--- config.mk ---
export PLATFORM = asap7
export DESIGN_NAME = bit_serial_adder
export DESIGN_NICKNAME = d
export VERILOG_FILES = /design/src/rtl/bit_serial_adder_pkg.sv /design/src/rtl/fulladder.sv /design/src/rtl/bit_serial_adder.sv
export SDC_FILE = /design/constraint.sdc
export NUM_CORES = 1
export LEC_CHECK = 0
export ABC_AREA = 1
export BUFFER_PORTS_ARGS = -buffer_cell BUFx4_ASAP7_75t_R
export CAP_MARGIN = 5
export CORE_AREA = 1.5 1.5 18 18.2
export CORNER = TC
export CTS_BUF_LIST = BUFx8_ASAP7_75t_R
export DETAILED_ROUTE_END_ITERATION = 7
export DIE_AREA = 0 0 19.5 19.7
export GPL_ROUTABILITY_DRIVEN = 0
export HOLD_SLACK_MARGIN = 10.0
export SKIP_CTS_REPAIR_TIMING = 1
export SYNTH_ARGS = -nofsm -noshare
export SYNTH_HDL_FRONTEND = slang
export SYNTH_SLANG_ARGS = --single-unit
--- constraint.sdc ---
# times in ps, capacitances in fF
create_clock -name clk -period 310 [get_ports clk]
set_input_delay 15.5 -clock clk [delete_from_list [all_inputs] [get_ports clk]]
set_output_delay 15.5 -clock clk [all_outputs]
set_load 2 [all_outputs]
--- src/rtl/bit_serial_adder_pkg.sv ---
// Shared definitions for the bit-serial adder: FSM state encodings and sizing helpers.
package bit_serial_adder_pkg;

    typedef enum logic [1:0] {
        ST_IDLE = 2'd0,
        ST_RUN  = 2'd1,
        ST_DONE = 2'd2
    } state_e;

    // Counter must reach WIDTH without wrapping.
    function automatic int unsigned cnt_bits(input int unsigned w);
        return $clog2(w + 1);
    endfunction

endpackage

--- src/rtl/fulladder.sv ---
// Single-bit full adder shared by the serial datapaths.
module fulladder (
    input  logic a_i,
    input  logic b_i,
    input  logic c_i,
    output logic s_o,
    output logic c_o
);

    assign s_o = a_i ^ b_i ^ c_i;
    assign c_o = (a_i & b_i) | (c_i & (a_i ^ b_i));

endmodule

--- src/rtl/bit_serial_adder.sv ---
// LSB-first serial add/subtract through one full adder; one result per WIDTH+1 cycles.
module bit_serial_adder
    import bit_serial_adder_pkg::*;
#(
    parameter int unsigned WIDTH = 32
) (
    input  logic             clk,
    input  logic             reset,
    input  logic             start,
    input  logic             sub,
    input  logic [WIDTH-1:0] a,
    input  logic [WIDTH-1:0] b,
    output logic             busy,
    output logic             done,
    output logic [WIDTH-1:0] sum,
    output logic             carryout,
    output logic             overflow,
    output logic             zero
);

    localparam int unsigned CW = cnt_bits(WIDTH);
    localparam logic [CW-1:0] LAST_BIT = CW'(WIDTH - 1);

    state_e           state_q;
    logic [WIDTH-1:0] a_q;
    logic [WIDTH-1:0] b_q;
    logic [WIDTH-1:0] sum_q;
    logic [CW-1:0]    cnt_q;
    logic             carry_q;
    logic             busy_q;
    logic             done_q;
    logic             carryout_q;
    logic             overflow_q;
    logic             fa_s;
    logic             fa_c;

    fulladder u_fa (
        .a_i (a_q[0]),
        .b_i (b_q[0]),
        .c_i (carry_q),
        .s_o (fa_s),
        .c_o (fa_c)
    );

    // Status flags trail the state by one cycle so busy spans exactly the bit cycles.
    always_ff @(posedge clk) begin
        if (reset) begin
            state_q    <= ST_IDLE;
            a_q        <= '0;
            b_q        <= '0;
            sum_q      <= '0;
            cnt_q      <= '0;
            carry_q    <= 1'b0;
            busy_q     <= 1'b0;
            done_q     <= 1'b0;
            carryout_q <= 1'b0;
            overflow_q <= 1'b0;
        end else begin
            busy_q <= (state_q == ST_RUN);
            done_q <= (state_q == ST_DONE);
            case (state_q)
                ST_IDLE, ST_DONE: begin
                    if (start) begin
                        a_q     <= a;
                        b_q     <= sub ? ~b : b;
                        carry_q <= sub;
                        cnt_q   <= '0;
                        state_q <= ST_RUN;
                    end else begin
                        state_q <= ST_IDLE;
                    end
                end
                ST_RUN: begin
                    sum_q   <= {fa_s, sum_q[WIDTH-1:1]};
                    a_q     <= {1'b0, a_q[WIDTH-1:1]};
                    b_q     <= {1'b0, b_q[WIDTH-1:1]};
                    carry_q <= fa_c;
                    cnt_q   <= cnt_q + CW'(1);
                    if (cnt_q == LAST_BIT) begin
                        carryout_q <= fa_c;
                        overflow_q <= carry_q ^ fa_c;
                        state_q    <= ST_DONE;
                    end
                end
                default: state_q <= ST_IDLE;
            endcase
        end
    end

    assign busy     = busy_q;
    assign done     = done_q;
    assign sum      = sum_q;
    assign carryout = carryout_q;
    assign overflow = overflow_q;
    assign zero     = ~|sum_q;

endmodule
==> results of run 1 <==
## power groups by stage
| stage | registers [mW] | logic (mW) | clock network (mW) |
|---|---|---|---|
| final | 0.467 | 0.264 | 0.281 |
| after global routing | 0.468 | 0.279 | 0.299 |
| after CTS | 0.468 | 0.246 | 0.288 |
| after detailed placement | 0.484 | 0.245 | 0 |
| after global placement | 0.484 | 0.245 | 0 |
| after floorplan | 0.483 | 0.191 | 0 |
## critical path: cells and delay by family (launching register included)
kind / cells / cell delay (ps)
compound gates: 2 / 53
buf+inv: 1 / 32
flops: 1 / 61
simple gates: 2 / 56
## flip-flops by register name, summed over array words and instances (netlist names)
register	flops
a_q	32
cnt_q	6
carryout	1
sum	32
b_q	32
state_q	2
overflow	1
carry_q	1
busy	1
done	1
## cells by family after synthesis
kind of cell	Yosys count	share of synthesized area, %
AND/OR/NAND/NOR	73	8.69
XOR/XNOR	2	0.401
AO/OA/AOI/OAI	269	38.1
buffers and inverters	191	12.8
adder cells (fa/ha/maj)	1	0.255
flip-flops	109	39.7
## final cells by class
type | count | area (um^2)
fillers | 1380 | 170
multi-input cells | 345 | 38.0
flip-flops and latches | 109 | 31.8
repair buffers | 216 | 19.3
inverters | 145 | 6.39
well taps | 122 | 3.56
clock buffers | 9 | 1.57
clock inverters | 7 | 0.816
## per-stage QoR
stage | utilization [%] | setup slack [ps] | std cells
final | 37.4 | 66.0 | 953
after global routing | 37.4 | 55.3 | 953
after CTS | 34.7 | 64.3 | 854
after detailed placement | 33.8 | 64.7 | 838
after global placement | 33.8 | 66.6 | 838
after floorplan | - | 93.5 | 645
## per-layer routing
| metal | share of wire (%) | wire length [um] | GRT usage, % |
|---|---|---|---|
| M5 | 5.1 | 82 | 2.03 |
| M4 | 6.2 | 99 | 2.11 |
| M6 | 0 | 0 | 0 |
| M2 | 44 | 707 | 11.5 |
| M7 | 0 | 0 | 0 |
| M3 | 45 | 714 | 8.78 |
## placed cells by master, fill, tap and decap left out, types with 2 or more instances in the layout
| cell | synthesis | routed |
|---|---|---|
| XOR2x2 | 2 | 2 |
| NAND2x1 | 39 | 39 |
| AOI21x1 | 68 | 68 |
| BUFx8 | 0 | 9 |
| OA21x2 | 66 | 66 |
| NOR2x2 | 2 | 2 |
| INVx5 | 0 | 2 |
| AO21x1 | 65 | 65 |
| BUFx2 | 31 | 99 |
| NOR2x1 | 10 | 10 |
| BUFx6f | 4 | 5 |
| BUFx4 | 0 | 104 |
| INVx8 | 0 | 2 |
| OAI21x1 | 3 | 3 |
| DFFHQNx1 | 109 | 109 |
| AND2x2 | 6 | 6 |
| NAND3x1 | 2 | 2 |
| BUFx3 | 9 | 8 |
| INVx1 | 143 | 143 |
| AOI22x1 | 65 | 65 |
| INVx6 | 0 | 2 |
| AND3x1 | 2 | 2 |
| AND4x1 | 8 | 8 |
## worst max-delay path by stage
| stage | depth (start not counted) | from | to | slack, ps |
|---|---|---|---|---|
| floorplan | 7 | state_q[0] | a_q[23] | 93 |
| global placement | 7 | state_q[1] | cnt_q[5] | 67 |
| detailed placement | 6 | state_q[0] | cnt_q[5] | 65 |
| CTS | 5 | sum[31] | zero | 64 |
| global route | 5 | sum[31] | zero | 55 |
| finish | 5 | state_q[0] | b_q[4] | 66 |
==> results.yml, run 1 <==
cells_and_area:
  area_delta_synth_final_pct: 26.7
  diodes: 0
  drive_above_1_share_pct: 37.7
  final_area_um2: 101
  fin_nets: 895
critical_path:
  critical_path_class: "flop to flop"
  r2r_cells: 5
  worst_setup_path_start_kind: "flop"
  critPathMaxStageDelay_ps: 61
  rr_startpoint: "state_q[0]"
  worst-path-max-fanout: 40
  critPathSlowestCell: "DFFHQNx1"
  endpoint_kind: "flop"
  ff2ff_setup_slack_ps: 66
  crit_required_ps: 360
  r2r-end: "b_q[4]"
  worstPathCellList: "AND2x2 -> NOR2x2 -> BUFx6f -> AOI22x1 -> AOI21x1"
  arrival_ps: 294
synth:
  netlist_instances: 645
  ys_warn_count: 1
  synth_seq_cells: 109
  yosysSeqAreaShare_pct: 39.7
  synth.most_common_cell: "INVx1"
  async_flop_share_pct: 0
  synthTopCellsByArea: "DFFHQNx1, AOI22x1, AOI21x1"
  yosysUniqueCellTypes: 28
  synth_ff_type: "DFFHQNx1"
  synth_fp_nets: 714
  yosysTopAreaCell: "DFFHQNx1"
  synth_commonest_cells: "INVx1, DFFHQNx1, AOI21x1"
  postSynthAreaPerCell_um2: 0.124
  syn_area_um2: 80.0
  synth_top_area_share_pct: 39.7
timing:
  whs_ps: 14.6
  fmax_ghz: 4.10
  tns_ps: 0
  finalClockSkew_ps: 3.75
  period_needed_ps: 244
  finalMaxSlewViolations: 0
  setup_violations: 0
  maxSlewHeadroom_pct: 47.8
  worst_pin_slew_ps: 167
  fin_crit_sh_pct: 78.7
  rsz0062_at_grt: "no"
  hold_viol: 0
power_and_ir_drop:
  seq_power_share_pct: 46.2
  power.internal_mw: 0.697
  p_comb_share_pct: 26.1
  vdd_drop_max_mv: 3.83
  p_sw_share_pct: 31.1
  power_density_nw_per_um2: 9980
  power_mw: 1.01
  p_leak_nw: 89.2
  clockPowerShare_pct: 27.8
  switching_power_mw: 0.315
global_route:
  grt_max_degree: 58
  grt_pass1_vias: 5056
  grt_pass1_wl_um: 2490
  grt_use_total_pct: 4.95
  overflow: 0
flow_run:
  max_cap_violations: 0
die:
  die_h_um: 19.7
  rows: 61
  io_pins: 105
  start_util_pct: 29.5
  core_area_um2: 271
  die_x_um: 19.5
  dieArea_um2: 384
min_path:
  hp-class: "primary input to flop"
  hold_path_end: "b_q[25]"
  min-delay-start: "b[25]"
  hold_path_depth: 5
clocking:
  clock_path_buffers: 2
  cts.root.buffer_cell: "BUFx8"
  numCtsBuffers: 9
  clk_pin_slew_ps: 24
  clk_latency_ps: 58
  cts.sink_count: 109
  h-tree-depth: 3
  tritoncts: "built"
route:
  vias: 5847
  ant_nets: 0
  wl_per_cell_um: 1.68
  wl_um: 1600
  routed_via_density: 6.14
  initialDrtViolationCount: 66
  dr.pass1.iters: 3
  drcViolationCount: 0
place:
  port_buffers: 104
  postPlaceCellArea_um2: 91.7
  dp_hpwl_um: 1120
outcome:
  status: "finished, final reports clean"
Power figures use the tool's default switching activity.
==> inputs of run 2 (changes only) <==
==> constraint.sdc (replaced) <==
# times in ps, capacitances in fF
create_clock -name clk -period 220 [get_ports clk]
set_input_delay 11 -clock clk [delete_from_list [all_inputs] [get_ports clk]]
set_output_delay 11 -clock clk [all_outputs]
set_load 2 [all_outputs]
==> results.yml, run 2 (synthesis gave the netlist of run 1 again) <==
cells_and_area:
  fin_nets: 918
  drive_above_1_share_pct: 41.5
  final_common_cell: "INVx1"
  instances_no_fill: 976
  diodes: 0
  final_cell_mix: "INVx1, DFFHQNx1, BUFx4"
  area_delta_synth_final_pct: 34.4
global_route:
  grt_pass1_wl_um: 2510
  grt_use_total_pct: 4.95
  overflow: 0
  grt_max_degree: 71
  grt_pass1_vias: 5076
power_and_ir_drop:
  p_leak_nw: 98.6
  p_comb_share_pct: 29.3
  switching_power_mw: 0.444
  power.internal_mw: 1.03
  power_density_nw_per_um2: 13700
  power_mw: 1.47
  seq_power_share_pct: 44.8
  p_sw_share_pct: 30.1
  vdd_drop_max_mv: 4.77
  clockPowerShare_pct: 25.9
place:
  dp.cells: 844
  dp_hpwl_um: 1150
  port_buffers: 104
  place_ws_ps: -3.65
critical_path:
  critPathMaxStageDelay_ps: 63
  ff2ff_setup_slack_ps: -5
  arrival_ps: 218
  critical_path_class: "flop to primary output"
  r2r_cells: 7
  crit_required_ps: 209
  critPathSlowestCell: "DFFHQNx1"
  rr_startpoint: "state_q[0]"
  worst_setup_path_start_kind: "flop"
  worstPathCellList: "AND4x1 -> NAND2x1 -> NOR2x1 -> AND2x2 -> BUFx6f"
  worst-path-max-fanout: 3
  endpoint_kind: "primary output"
  r2r-end: "b_q[22]"
timing:
  hold_viol: 0
  rsz0062_at_grt: "yes"
  finalClockSkew_ps: 4.00
  maxSlewHeadroom_pct: 35.5
  setup_violations: 32
  whs_ps: 11.7
  fin_ws_ps: -8.57
  fin_crit_sh_pct: 104
  period_needed_ps: 229
  fmax_ghz: 4.38
  worst_pin_slew_ps: 207
  finalMaxSlewViolations: 0
min_path:
  hold_path_depth: 5
  min-delay-start: "b[6]"
  hp-class: "primary input to flop"
  hold_path_end: "b_q[6]"
die:
  core_area_um2: 271
  dieArea_um2: 384
  die_h_um: 19.7
  rows: 61
  io_pins: 105
  die_x_um: 19.5
  start_util_pct: 29.5
route:
  wl_um: 1700
  vias: 5940
  routed_via_density: 6.09
  drcViolationCount: 0
  ant_nets: 0
  dr.pass1.iters: 4
  initialDrtViolationCount: 95
  wl_per_cell_um: 1.74
clocking:
  clock_path_buffers: 2
  cts.root.buffer_cell: "BUFx8"
  tritoncts: "built"
  h-tree-depth: 3
  cts.sink_count: 109
  clk_pin_slew_ps: 21
  numCtsBuffers: 9
  clk_latency_ps: 58
flow_run:
  max_cap_violations: 0
outcome:
  violations: "negative setup slack"
  status: "finished, violations left"
[run 2: changes by cell type in the layout (fill, tap and decap cells not counted), moves of 3 or more]
cell and delta:
BUFx12f +11, NAND2x1 -16, BUFx6f +6, BUFx10 +3, NAND2x2 +16
[run 2: how the worst max path moves through the flow]
| stage | depth (start not counted) | slack, ps | to | from |
|---|---|---|---|---|
| after floorplan | 7 | 3 | a_q[23] | state_q[0] |
| after global placement | 5 | -2 | b_q[29] | state_q[0] |
| after detailed placement | 5 | -4 | b_q[27] | state_q[0] |
| after CTS | 5 | -24 | zero | sum[31] |
| after global routing | 5 | -20 | zero | sum[31] |
| final | 5 | -9 | zero | sum[31] |
[run 2: worst max-delay path, delay by kind of cell (launching register included)]
| family | cells | cell delay [ps] |
|---|---|---|
| buf+inv | 1 | 16 |
| flops | 1 | 63 |
| simple gates | 4 | 81 |
[run 2: metrics by stage]
stage / TNS, ps / utilization, % / instance area, um^2
2_1_floorplan: 0 / - / 80.0
3_3_place_gp: -32.9 / 34.2 / 92.7
3_5_place_dp: -72.2 / 34.2 / 92.7
4_1_cts: -237 / 35.1 / 95.2
5_1_grt: -423 / 39.6 / 108
6_report: -68.5 / 39.6 / 108
[run 2: per-layer routing]
layer	part of all wire (%)	wire length, um	GRT usage, %
M5	4.0	68	1.55
M2	43	738	11.9
M4	6.6	112	1.85
M3	46	780	8.99
M7	0	0	0
M6	0	0	0
[run 2: layout make-up]
class / instances / area, um^2
clock buffer: 10 / 1.75
clock inverter: 6 / 0.758
fill: 1354 / 164
inverter: 145 / 6.46
multi-input combinational: 345 / 39.1
sequential: 109 / 31.8
tap: 122 / 3.56
timing repair buffer: 236 / 23.7
timing repair inverter: 3 / 0.379
[run 2: power by group through the flow]
stage                     combinational (mW)  clock (mW)  sequential, mW
after floorplan                        0.269           0           0.681
after global placement                 0.354           0           0.682
after detailed placement               0.354           0           0.683
after CTS                              0.355       0.392           0.660
after global routing                   0.455       0.406           0.661
final                                  0.432       0.382           0.659
==> inputs of run 3 (changes only) <==
--- a/config.mk
+++ b/config.mk
@@ -8,11 +8,11 @@
 export ABC_AREA = 1
 export BUFFER_PORTS_ARGS = -buffer_cell BUFx4_ASAP7_75t_R
 export CAP_MARGIN = 5
-export CORE_AREA = 1.5 1.5 18 18.2
+export CORE_AREA = 0.5 0.5 17 17.2
 export CORNER = TC
 export CTS_BUF_LIST = BUFx8_ASAP7_75t_R
 export DETAILED_ROUTE_END_ITERATION = 7
-export DIE_AREA = 0 0 19.5 19.7
+export DIE_AREA = 0 0 17.5 17.7
 export GPL_ROUTABILITY_DRIVEN = 0
 export HOLD_SLACK_MARGIN = 10.0
 export SKIP_CTS_REPAIR_TIMING = 1
==> results.yml, run 3 (synthesis gave the netlist of run 1 again) <==
outcome:
  status: "finished, violations left"
  violations: "negative setup slack"
critical_path:
  worst-path-max-fanout: 24
  worst_setup_path_start_kind: "flop"
  endpoint_kind: "flop"
  crit_required_ps: 269
  critical_path_class: "flop to flop"
  arrival_ps: 278
cells_and_area:
  drive_above_1_share_pct: 41.8
  utilization_pct: 39.0
  fin_nets: 912
  diodes: 0
  area_delta_synth_final_pct: 31.8
  instances_no_fill: 967
  final_cell_mix: "INVx1, DFFHQNx1, BUFx4"
  final_common_cell: "INVx1"
  final_area_um2: 105
global_route:
  overflow: 0
  grt_use_total_pct: 5.92
  grt_pass1_wl_um: 2390
  grt_pass1_vias: 5201
  grt_max_degree: 38
die:
  core_area_um2: 270
  io_pins: 105
  start_util_pct: 29.6
  rows: 61
  dieArea_um2: 310
  die_h_um: 17.7
  die_x_um: 17.5
clocking:
  tritoncts: "built"
  h-tree-depth: 3
  numCtsBuffers: 9
  clock_path_buffers: 2
  cts.sink_count: 109
  cts.root.buffer_cell: "BUFx8"
  clk_latency_ps: 57
  clk_pin_slew_ps: 20
power_and_ir_drop:
  vdd_drop_max_mv: 4.69
  power_mw: 1.42
  power_density_nw_per_um2: 13500
  p_leak_nw: 95.3
timing:
  setup_violations: 22
  tns_ps: -91.3
  worst_pin_slew_ps: 165
  fin_crit_sh_pct: 104
  finalMaxSlewViolations: 0
  fmax_ghz: 4.37
  whs_ps: 13.3
  rsz0062_at_grt: "yes"
  period_needed_ps: 229
  fin_ws_ps: -8.59
  hold_viol: 0
  maxSlewHeadroom_pct: 48.4
  finalClockSkew_ps: 3.76
route:
  wl_um: 1530
  ant_nets: 0
  initialDrtViolationCount: 80
  dr.pass1.iters: 3
  drcViolationCount: 0
  routed_via_density: 6.06
  wl_per_cell_um: 1.58
  vias: 5860
place:
  dp.cells: 845
  postPlaceCellArea_um2: 93.0
  place_ws_ps: -1.88
  dp_hpwl_um: 1050
  port_buffers: 104
flow_run:
  max_cap_violations: 0
min_path:
  hp-class: "primary input to flop"
## run 3: changes by cell type in the layout (fill, tap and decap cells not counted), sizes merged
| cell | before | now |
|---|---|---|
| BUF | 246 | 243 |
| INV | 153 | 148 |
| CKINVDC | 1 | 0 |
## run 3: report_power, final
part,switching [mW],total [mW],internal [mW]
sequential,0.0158,0.660,0.644
clock,0.189,0.349,0.160
combinational,0.211,0.414,0.203
total,0.416,1.42,1.01
## run 3: worst paths after layout
path / cells past startpoint / slack (ps) / to / startpoint
worst min register to register: 3 / 63 / overflow / overflow
worst max-delay path: 6 / -9 / a_q[6] / state_q[0]
worst min-delay path: 5 / 13 / b_q[11] / b[11]
worst max register to register: 6 / -9 / a_q[6] / state_q[0]
## run 3: cell type report
cell class	instances	area, um^2
well taps	122	3.56
flip-flops and latches	109	31.8
clock buffers	10	1.75
inverters	145	6.43
multi-input cells	345	39.5
repair buffers	233	22.3
fillers	1333	165
clock inverters	3	0.190
## run 3: routing by layer
| metal | part of all wire [%] | routed length [um] | vias up | GRT usage (%) |
|---|---|---|---|---|
| M7 | 0 | 0 | - | 0 |
| M6 | 0 | 0 | 0 | 0 |
| M5 | 2.7 | 41 | 0 | 1.68 |
| M4 | 5.6 | 86 | 58 | 1.90 |
| M3 | 48 | 734 | 202 | 10.9 |
| M2 | 43 | 664 | 3104 | 14.7 |
| M1 | - | - | 2496 | - |
## run 3: critical path, stage by stage (launching register included)
cell      delay, ps
DFFHQNx1         53
BUFx3            25
NOR2x2           21
NOR2x2           30
BUFx12f          30
NAND2x2          27
AOI21x1          13
